File: src/rtl/vector_minmax_reduction_unit.sv
// Vector min/max reduction: folds vs2 beats, then lanes, then the scalar seed into one SEW element.
// execution_vector = {bit_mode[1:0] (0:SEW8 1:SEW16 2:SEW32 3:SEW64), sign_mode[1:0] (0:unsigned 1:signed), maximum_mode, minimum_mode}.
// Masking of inactive elements is enabled with `define VECTOR_REDUCTION_MASK_EN.
module vector_minmax_reduction_unit #(
    parameter int BEAT_COUNT_WIDTH = 6
) (
    input  logic                        clock,
    input  logic                        reset,
    input  logic [5:0]                  execution_vector,
    input  logic                        start,
    input  logic [63:0]                 scalar_seed,
    input  logic [BEAT_COUNT_WIDTH-1:0] beat_count,
    input  logic                        beat_valid,
    output logic                        beat_ready,
    input  logic [63:0]                 beat_data,
    input  logic [7:0]                  beat_mask,
    output logic                        busy,
    output logic                        result_valid,
    input  logic                        result_ready,
    output logic [63:0]                 result
);

    typedef enum logic [2:0] {IDLE, ACCUMULATE, FOLD, SEED, DONE} state_t;

    state_t                      state_q, state_d;
    logic [63:0]                 acc_q, acc_d;
    logic [BEAT_COUNT_WIDTH-1:0] count_q, count_d;
    logic [1:0]                  fold_q, fold_d;
    logic [5:0]                  ev_q, ev_d;
    logic [63:0]                 seed_q, seed_d;

    logic [1:0]  sew;
    logic        is_signed;
    logic        is_max;
    logic [1:0]  fold_total;
    logic [5:0]  fold_shift;
    logic [63:0] lane_identity;
    logic [63:0] masked_data;

    // Operands are sign/zero-extended to 65 bits so one signed compare covers both modes.
    function automatic logic take_b(input logic [64:0] xa, input logic [64:0] xb, input logic want_max);
        if (want_max)
            return $signed(xb) > $signed(xa);
        else
            return $signed(xb) < $signed(xa);
    endfunction

    function automatic logic [63:0] lane_combine(input logic [63:0] a, input logic [63:0] b,
                                                 input logic [1:0] lane_sew, input logic sgn,
                                                 input logic want_max);
        logic [63:0] r;
        logic [64:0] xa;
        logic [64:0] xb;
        r = a;
        case (lane_sew)
            2'd0: for (int i = 0; i < 8; i++) begin
                xa = {{57{sgn & a[i*8+7]}}, a[i*8+:8]};
                xb = {{57{sgn & b[i*8+7]}}, b[i*8+:8]};
                if (take_b(xa, xb, want_max)) r[i*8+:8] = b[i*8+:8];
            end
            2'd1: for (int i = 0; i < 4; i++) begin
                xa = {{49{sgn & a[i*16+15]}}, a[i*16+:16]};
                xb = {{49{sgn & b[i*16+15]}}, b[i*16+:16]};
                if (take_b(xa, xb, want_max)) r[i*16+:16] = b[i*16+:16];
            end
            2'd2: for (int i = 0; i < 2; i++) begin
                xa = {{33{sgn & a[i*32+31]}}, a[i*32+:32]};
                xb = {{33{sgn & b[i*32+31]}}, b[i*32+:32]};
                if (take_b(xa, xb, want_max)) r[i*32+:32] = b[i*32+:32];
            end
            default: begin
                xa = {sgn & a[63], a};
                xb = {sgn & b[63], b};
                if (take_b(xa, xb, want_max)) r = b;
            end
        endcase
        return r;
    endfunction

    function automatic logic [63:0] lane_msbs(input logic [1:0] lane_sew);
        case (lane_sew)
            2'd0:    return 64'h8080_8080_8080_8080;
            2'd1:    return 64'h8000_8000_8000_8000;
            2'd2:    return 64'h8000_0000_8000_0000;
            default: return 64'h8000_0000_0000_0000;
        endcase
    endfunction

    function automatic logic [63:0] identity(input logic [5:0] ev);
        logic sgn;
        logic want_max;
        sgn      = (ev[3:2] == 2'b01);
        want_max = ev[1] & ~ev[0];
        if (sgn)
            return want_max ? lane_msbs(ev[5:4]) : ~lane_msbs(ev[5:4]);
        else
            return want_max ? 64'd0 : {64{1'b1}};
    endfunction

    function automatic logic [63:0] sew_mask(input logic [1:0] lane_sew);
        case (lane_sew)
            2'd0:    return 64'h0000_0000_0000_00FF;
            2'd1:    return 64'h0000_0000_0000_FFFF;
            2'd2:    return 64'h0000_0000_FFFF_FFFF;
            default: return {64{1'b1}};
        endcase
    endfunction

    assign sew           = ev_q[5:4];
    assign is_signed     = (ev_q[3:2] == 2'b01);
    assign is_max        = ev_q[1] & ~ev_q[0];
    assign fold_total    = 2'd3 - sew;
    assign fold_shift    = 6'd32 >> fold_q;
    assign lane_identity = identity(ev_q);

`ifdef VECTOR_REDUCTION_MASK_EN
    // Inactive lanes become the identity so they can never win the compare.
    always_comb begin
        masked_data = beat_data;
        case (sew)
            2'd0: for (int i = 0; i < 8; i++)
                if (!beat_mask[i]) masked_data[i*8+:8] = lane_identity[i*8+:8];
            2'd1: for (int i = 0; i < 4; i++)
                if (!beat_mask[i]) masked_data[i*16+:16] = lane_identity[i*16+:16];
            2'd2: for (int i = 0; i < 2; i++)
                if (!beat_mask[i]) masked_data[i*32+:32] = lane_identity[i*32+:32];
            default:
                if (!beat_mask[0]) masked_data = lane_identity;
        endcase
    end
`else
    logic mask_unused;
    assign mask_unused = ^{beat_mask, lane_identity};
    assign masked_data = beat_data;
`endif

    always_comb begin
        state_d = state_q;
        acc_d   = acc_q;
        count_d = count_q;
        fold_d  = fold_q;
        ev_d    = ev_q;
        seed_d  = seed_q;
        case (state_q)
            IDLE: begin
                if (start) begin
                    ev_d    = execution_vector;
                    seed_d  = scalar_seed;
                    count_d = beat_count;
                    acc_d   = identity(execution_vector);
                    fold_d  = 2'd0;
                    state_d = (beat_count != '0) ? ACCUMULATE : FOLD;
                end
            end
            ACCUMULATE: begin
                if (beat_valid) begin
                    acc_d   = lane_combine(acc_q, masked_data, sew, is_signed, is_max);
                    count_d = count_q - BEAT_COUNT_WIDTH'(1);
                    if (count_q == BEAT_COUNT_WIDTH'(1)) state_d = FOLD;
                end
            end
            // Each step halves the span of live lanes; SEW64 has nothing to fold and idles once.
            FOLD: begin
                if (fold_total == 2'd0) begin
                    state_d = SEED;
                end else begin
                    acc_d = lane_combine(acc_q, acc_q >> fold_shift, sew, is_signed, is_max);
                    if (fold_q == fold_total - 2'd1)
                        state_d = SEED;
                    else
                        fold_d = fold_q + 2'd1;
                end
            end
            SEED: begin
                acc_d   = lane_combine(acc_q, seed_q, sew, is_signed, is_max);
                state_d = DONE;
            end
            DONE: begin
                if (result_ready) state_d = IDLE;
            end
            default: state_d = IDLE;
        endcase
    end

    always_ff @(posedge clock) begin
        if (reset) begin
            state_q <= IDLE;
            acc_q   <= '0;
            count_q <= '0;
            fold_q  <= '0;
            ev_q    <= '0;
            seed_q  <= '0;
        end else begin
            state_q <= state_d;
            acc_q   <= acc_d;
            count_q <= count_d;
            fold_q  <= fold_d;
            ev_q    <= ev_d;
            seed_q  <= seed_d;
        end
    end

    assign beat_ready   = (state_q == ACCUMULATE);
    assign busy         = (state_q != IDLE);
    assign result_valid = (state_q == DONE);
    assign result       = acc_q & sew_mask(sew);

endmodule

File: config.mk
export PLATFORM = ihp-sg13g2
export DESIGN_NAME = vector_minmax_reduction_unit
export DESIGN_NICKNAME = d
export VERILOG_FILES = /design/src/rtl/vector_minmax_reduction_unit.sv
export SDC_FILE = /design/constraint.sdc
export NUM_CORES = 1
export LEC_CHECK = 0
export ABC_AREA = 0
export BUFFER_PORTS_ARGS = -buffer_cell sg13g2_buf_4
export CAP_MARGIN = 20
export CORE_MARGIN = 25
export CORE_UTILIZATION = 60
export CTS_BUF_LIST = sg13g2_buf_16
export DETAILED_ROUTE_END_ITERATION = 7
export PLACE_DENSITY = 0.81
export SKIP_CTS_REPAIR_TIMING = 1
export SLEW_MARGIN = 10
export SYNTH_ARGS = -nofsm -noshare
export SYNTH_HDL_FRONTEND = slang
export SYNTH_SLANG_ARGS = --single-unit
export TNS_END_PERCENT = 10
File: constraint.sdc
create_clock -name clock -period 3.3 [get_ports clock]
set_input_delay 0.33 -clock clock [delete_from_list [all_inputs] [get_ports clock]]
set_output_delay 0.33 -clock clock [all_outputs]
set_load 0.005 [all_outputs]
==> metrics.txt, run 1 <==
outcome=finished with violations; failing checks=max-fanout violations; Area Overhead vs Synth=16.0%; warning count from the yosys run=1; CP Data Arrival Time=3.32 ns; final core occ=70.7%; Netlist cell types=36; gr ovfl total=0; Fmax=312 MHz; Critical Path Fanout Max=8; CP Capture Type=flip-flop; layout net count=3195; H-tree levels=5; commonest cells after routing, fill and taps aside=nand2_1, buf_1, a21oi_1; global-route wire length before repair=144000 µm; pins over their fanout limit=1; worst path required time=3.42 ns; Tapcell Cnt=0; RSZ-0062 raised after global routing=no; Slew Limit Headroom=77.9%; vias post-DR=21800; WS Path Type=reg -> reg; final hold viol count=0; Max-cap violations=0; DRT iter0 DRCs=2430; post-synthesis compound-gate area fraction=23.2%; post-route ant nets=0; Clock Skew=0.00579 ns; Clock Path Buffers=3; Die Span Y=284 µm; crit share post-route=97.1%; post-synthesis simple-gate area fraction=31.0%; count of final setup violators=0; initial antenna violation count=0; worst min-delay path class=in -> reg; share of layout cells above drive strength 1=9.59%; Die Wd=284 µm; Metal3 usage=23.0%; Metal2 Track Usage GR=37.5%; CTS Buf Count=49; max-slew violation count=0; # IOs=220; Peak supply drop=0.0137 V; DRT Wirelength=97200 µm; Tmin final=3.20 ns; gr busiest metal=Metal2; routed len/inst=31.8 µm; XOR/XNOR share of the synthesized area=4.82%; IO buf count=211; gr usage total=15.3%; Seq cells post-synth=145; Metal4 usage=2.45%; Worst Tran Pin Value=0.553 ns; Clock Pin Slew Worst Setup and Hold Paths=0.02 ns; Clock Latency Late Sink=0.30 ns; multiplexer area fraction after synthesis=7.48%; Site Rows=61; die area=0.0806 mm²; largest net degree at the start of global routing=17; synthesized area=0.0328 mm²; vias in the first global route=19700; Syn Inst Count=2725; syn avg cell area=12.0 µm²; Leak=1220 nW; Synth Flop Type=dfrbpq_1; DRT Pass-1 Iters=5; Pwr Density=368 mW/mm²; setup TNS=0 ns; ant diodes=0; CP Launch Type=flip-flop; CTS tree=built; initial core utilization=61.0%; Core ar.=0.0538 mm²; hpwl dp=79200 µm; gpl congestion=0.608; CTS Root Buffer Type=buf_16; Residual DRC=0; most common cell after layout, fill and taps aside=nand2_1; largest family of logic cells by synthesized area=simple AND/OR/NAND/NOR gates; CTS Sinks=145; register area share after synthesis=21.6%; Vias/cell=7.12
## path summary, 6_finish.rpt
| kind | startpoint | end | slack, ns | depth (start not counted) |
|---|---|---|---|---|
| hold reg to reg | ev_q[3] | ev_q[3] | 0.31 | 2 |
| hold / removal | reset | acc_q[61] | 0.19 | 2 |
| setup / recovery | acc_q[47] | acc_q[38] | 0.1 | 12 |
| setup reg to reg | acc_q[47] | acc_q[38] | 0.1 | 12 |
## sequential cells by signal, summed over array words and instances (netlist names)
register,flops
seed_q,64
fold_q,2
count_q,6
acc_q,64
state_q,3
ev_q,6
## area by class of cell
| class | count | area, µm² |
|---|---|---|
| Multi-Input combinational cell | 2096 | 21800 |
| Clock buffer | 49 | 2220 |
| Tie cell | 145 | 1050 |
| Fill cell | 2667 | 15700 |
| Sequential cell | 145 | 7110 |
| Timing Repair Buffer | 485 | 5100 |
| Inverter | 120 | 653 |
| Clock inverter | 15 | 81.6 |
## critical path: stages (launching register included)
cell and delay, ns:
dfrbpq_1 0.34, mux4_1 0.36, xnor2_1 0.21, nand4_1 0.28, nor4_2 0.35, and3_1 0.23, nand4_1 0.21, a221oi_1 0.20
a21o_1 0.11, a221oi_1 0.08, and4_1 0.18, and3_1 0.22, a221oi_1 0.25
## cell usage after synthesis (all sizes together), types with 88 or more instances
cell | instances | area (µm²)
a21oi | 222 | 2020
a221oi | 126 | 1830
a22oi | 116 | 1260
buf | 363 | 3240
dfrbpq | 145 | 7100
inv | 120 | 653
nand2 | 325 | 2370
nand2b | 151 | 1370
nor2 | 175 | 1270
nor2b | 112 | 1020
o21ai | 207 | 1880
xnor2 | 88 | 1280
## through the flow
| step | worst slack (ns) | hold WS (ns) | power (W) | instances | cell area [µm²] |
|---|---|---|---|---|---|
| 6_report | 0.0968 | 0.188 | 0.0140 | 3055 | 38100 |
| 5_1_grt | 0.00805 | 0.150 | 0.0147 | 3055 | 38100 |
| 3_3_place_gp | 0.216 | 0.295 | 0.0104 | 2987 | 35700 |
| 4_1_cts | 0.0928 | 0.142 | 0.0137 | 3051 | 38000 |
| 2_1_floorplan | 0.923 | 0.276 | 0.00906 | 2869 | 33900 |
| 3_5_place_dp | 0.0870 | 0.305 | 0.0107 | 2987 | 35700 |
## cells by family (layout without fill, tap and decap cells)
kind of cell,Yosys count,after routing
AND/OR/NAND/NOR,1168,1168
AO/OA/AOI/OAI,719,719
buffers and inverters,483,669
flip-flops,145,145
XOR/XNOR,109,109
multiplexers,100,100
other,1,145
## metal layers
| layer | vias to the layer above | wire (µm) |
|---|---|---|
| Metal5 | - | 518 |
| Metal4 | 74 | 12800 |
| Metal3 | 1718 | 40800 |
| Metal2 | 9889 | 43100 |
| Metal1 | 10100 | - |
## where the power goes
group	total, W	switching (W)	internal, W
clock network	0.00299	0.000827	0.00216
registers	0.00365	0.000572	0.00308
logic	0.00736	0.00440	0.00296
No activity file was read; power rests on OpenSTA's default activity.
==> run 2: changes to the inputs <==
--- a/config.mk
+++ b/config.mk
@@ -6,13 +6,13 @@
 export NUM_CORES = 1
 export LEC_CHECK = 0
 export ABC_AREA = 0
-export BUFFER_PORTS_ARGS = -buffer_cell sg13g2_buf_4
 export CAP_MARGIN = 20
 export CORE_MARGIN = 25
 export CORE_UTILIZATION = 60
 export CTS_BUF_LIST = sg13g2_buf_16
 export DETAILED_ROUTE_END_ITERATION = 7
-export PLACE_DENSITY = 0.81
+export DONT_BUFFER_PORTS = 1
+export PLACE_DENSITY = 0.76
 export SKIP_CTS_REPAIR_TIMING = 1
 export SLEW_MARGIN = 10
 export SYNTH_ARGS = -nofsm -noshare
==> metrics.txt, run 2 (synthesized netlist as in run 1, its figures left out) <==
outcome=finished with violations; failing checks=max-fanout violations; Residual DRC=0; most common cell after layout, fill and taps aside=nand2_1; Max-cap violations=0; CTS Buf Count=49; # IOs=220; CTS Root Buffer Type=buf_16; CP most frequent cell=a221oi_1; Metal4 usage=2.33%; CTS tree=built; CTS Sinks=145; DRT iter0 DRCs=1913; Tapcell Cnt=0; die area=0.0806 mm²; reg2reg path depth=14; gpl congestion=0.601; IO buf count=0; Clock Path Buffers=3; hpwl dp=77300 µm; H-tree levels=5; Crit path buffers/inverters=3; Leak=1350 nW; largest net degree at the start of global routing=146; pins over their fanout limit=1; Clock Skew=0.00974 ns; WS Path Type=reg -> reg; Metal2 Track Usage GR=37.0%; global-route wire length before repair=142000 µm; worst min-delay path class=in -> reg; Crit path max-delay family=simple AND/OR/NAND/NOR gates; Peak supply drop=0.00984 V; CP Capture Type=flip-flop; Top Registers=acc_q (64), seed_q (64); slowest cell on the critical path=nor4_2; max-slew violation count=0; Fmax=315 MHz; commonest cells after routing, fill and taps aside=nand2_1, buf_1, a21oi_1; gr busiest metal=Metal2; hold depth=1; slowest cell delay on critical path=0.30 ns; CP Data Arrival Time=3.33 ns; final hold viol count=0; ant diodes=0; initial antenna violation count=0; DRT Wirelength=96100 µm; Core ar.=0.0538 mm²; vias in the first global route=19000; RSZ-0062 raised after global routing=yes; initial core utilization=61.0%; count of final setup violators=0; Clock Latency Late Sink=0.30 ns; Metal3 usage=23.0%; final core occ=64.6%; share of layout cells above drive strength 1=2.67%; fill count=2921; WP depth=14; crit share post-route=96.2%; vias post-DR=20700; worst-path cell chain=buf_8 -> buf_1 -> mux4_1 -> a22oi_1 -> nand4_1 -> nor4_2 -> nand3_1 -> o21ai_1 -> a221oi_1 -> a221oi_1 -> and2_1 -> nand4_1 -> buf_2 -> a221oi_1; post-route ant nets=0; Pwr Density=395 mW/mm²; routed len/inst=34.2 µm; Slew Limit Headroom=75.1%; Clock Pin Slew Worst Setup and Hold Paths=0.02 ns; worst path required time=3.45 ns; Area Overhead vs Synth=5.86%; gr ovfl total=0; Site Rows=61; DRT Pass-1 Iters=5; Die Wd=284 µm; Critical Path Fanout Max=7; Worst Tran Pin Value=0.623 ns; layout net count=2948; CP Launch Type=flip-flop; Total Power=0.0137 W; Vias/cell=7.37; setup TNS=0 ns; Tmin final=3.18 ns; gr usage total=15.2%; Die Span Y=284 µm
[run 2: layer usage]
metal	vias to the layer above	routed length, µm
Metal5	-	504
Metal4	59	11400
Metal3	1535	40600
Metal2	9524	43500
Metal1	9588	-
[run 2: stage by stage]
| stage | setup slack, ns | cells | hold WS [ns] | instance area, µm² |
|---|---|---|---|---|
| 2_1_floorplan | 0.923 | 2869 | 0.276 | 33900 |
| 3_3_place_gp | 0.283 | 2744 | 0.294 | 32400 |
| 3_5_place_dp | 0.233 | 2744 | 0.297 | 32400 |
| 4_1_cts | 0.208 | 2808 | 0.0865 | 34700 |
| 5_1_grt | -0.0107 | 2808 | 0.0864 | 34700 |
| 6_report | 0.124 | 2808 | 0.111 | 34700 |
[run 2: layout make-up]
cell class	count	area, µm²	area share [%]
multi-input combinational	2096	21800	62.8
sequential	145	7100	20.4
clock buffer	49	2220	6.40
timing repair buffer	238	1800	5.18
tie	145	1050	3.03
inverter	120	653	1.88
clock inverter	15	81.6	0.235
[run 2: final timing paths]
| check | start | end | slack, ns |
|---|---|---|---|
| setup / recovery | fold_q[0] | acc_q[9] | 0.12 |
| hold / removal | reset | seed_q[63] | 0.11 |
| setup reg to reg | fold_q[0] | acc_q[9] | 0.12 |
| hold reg to reg | count_q[5] | count_q[5] | 0.30 |
[run 2: where the power goes]
group          total (W)  switching, W  internal [W]
logic            0.00701       0.00425       0.00276
clock network    0.00301      0.000841       0.00216
registers        0.00371      0.000630       0.00308
==> run 3: changes to the inputs <==
--- a/config.mk
+++ b/config.mk
@@ -9,7 +9,7 @@
 export CAP_MARGIN = 20
 export CORE_MARGIN = 25
 export CORE_UTILIZATION = 60
-export CTS_BUF_LIST = sg13g2_buf_16
+export CTS_BUF_LIST = sg13g2_buf_4 sg13g2_buf_8 sg13g2_buf_16
 export DETAILED_ROUTE_END_ITERATION = 7
 export DONT_BUFFER_PORTS = 1
 export PLACE_DENSITY = 0.76
==> metrics.txt, run 3 (synthesized netlist as in run 1, its figures left out) <==
setup TNS=0 ns; Core ar.=0.0538 mm²; gr ovfl total=0; dpl cell area=0.0324 mm²; initial antenna violation count=0; DRT Wirelength=95800 µm; Metal4 WL=11900 µm; Setup WS post-layout=0.0787 ns; die area=0.0806 mm²; Peak supply drop=0.0120 V; Clock Skew=0.00999 ns; fill count=2994; Critical Path Fanout Max=7; WS Path Type=reg -> reg; CTS Sinks=145; CTS tree=built; DRT iter0 DRCs=2094; Clock Latency Late Sink=0.38 ns; global-route wire length before repair=142000 µm; routed len/inst=34.1 µm; Leak=1370 nW; count of final setup violators=0; vias in the first global route=19000; Pwr Density=378 mW/mm²; max-slew violation count=0; layout net count=2948; register area=0.00710 mm²; Clock Path Buffers=3; RSZ-0062 raised after global routing=no; Residual DRC=0; Die Wd=284 µm; commonest cells after routing, fill and taps aside=nand2_1, buf_1, a21oi_1; post-route ant nets=0; CTS Root Buffer Type=buf_8; crit share post-route=97.6%; ant diodes=0; CP Capture Type=flip-flop; share of layout cells above drive strength 1=2.71%; Die Span Y=284 µm; Vias/cell=7.36; CP Data Arrival Time=3.46 ns; Final Cell Area=0.0340 mm²; Slew Limit Headroom=75.8%; worst min-delay path class=in -> reg; Fmax=310 MHz; failing checks=max-fanout violations; hold depth=1; CP Launch Type=flip-flop; reg2reg path depth=14; Total Power=0.0129 W; worst path required time=3.54 ns; area of the multi-input gates=0.0218 mm²; vias post-DR=20700; Top Registers=acc_q (64), seed_q (64); Tapcell Cnt=0; outcome=finished with violations; Area Overhead vs Synth=3.70%; Tmin final=3.22 ns; # IOs=220; H-tree levels=5; Metal2 WL=42700 µm; initial core utilization=61.0%; most common cell after layout, fill and taps aside=nand2_1; DR WL Metal3=40700 µm; hpwl dp=77300 µm; Site Rows=61; largest net degree at the start of global routing=146; pins over their fanout limit=1; gpl congestion=0.601; Place WS=0.233 ns; IO buf count=0; Worst Tran Pin Value=0.607 ns; gr usage total=15.1%; Max-cap violations=0; final hold viol count=0; Clock Pin Slew Worst Setup and Hold Paths=0.03 ns; CTS Buf Count=49; DRT Pass-1 Iters=5
run 3: cell count changes in the layout (fill, tap and decap cells not counted):
| cell | change |
|---|---|
| buf_16 | -33 |
| buf_8 | +33 |
| nor4_1 | -1 |
| nor4_2 | +1 |
run 3: worst max-delay path, cell delays in order (launching register included):
cell and delay, ns:
dfrbpq_1 0.28, buf_8 0.14, buf_1 0.15, mux4_1 0.26
a22oi_1 0.14, nand4_1 0.24, nor4_2 0.31, nand3_1 0.15
o21ai_1 0.20, a221oi_1 0.17, a221oi_1 0.18, and2_1 0.13
nand4_1 0.31, buf_2 0.22, a221oi_1 0.18
run 3: per-layer routing:
metal | up-vias | track usage (%) | share of wire [%]
Metal1 | 9586 | - | -
Metal4 | 61 | 2.19 | 12
Metal3 | 1609 | 22.9 | 42
Metal5 | - | 0.0255 | 0.50
Metal2 | 9405 | 37.1 | 45
run 3: final cells by class:
type | instances | share of cell area [%]
clock buffer | 49 | 4.42
clock inverter | 15 | 0.240
inverter | 120 | 1.92
multi-input combinational | 2096 | 64.2
sequential | 145 | 20.9
tie | 145 | 3.09
timing repair buffer | 238 | 5.29
run 3: stage by stage:
| stage | util (%) | hold WS (ns) | instances |
|---|---|---|---|
| global route | 63.3 | 0.00634 | 2808 |
| floorplan | - | 0.276 | 2869 |
| finish | 63.3 | 0.0234 | 2808 |
| CTS | 63.2 | 0.0128 | 2808 |
| global placement | 60.3 | 0.294 | 2744 |
| detailed placement | 60.3 | 0.297 | 2744 |
run 3: power by group:
group | total, W | switching [W] | internal [W]
registers | 0.00370 | 0.000628 | 0.00307
clock network | 0.00216 | 0.000706 | 0.00145
logic | 0.00700 | 0.00424 | 0.00276
total | 0.0129 | 0.00557 | 0.00728
run 3: worst paths after layout:
check                           startpoint          to  slack (ns)
worst min-delay path                 reset  seed_q[63]        0.02
worst min register to register  count_q[5]  count_q[5]        0.30
worst max-delay path             fold_q[0]    acc_q[9]        0.08
worst max register to register   fold_q[0]    acc_q[9]        0.08
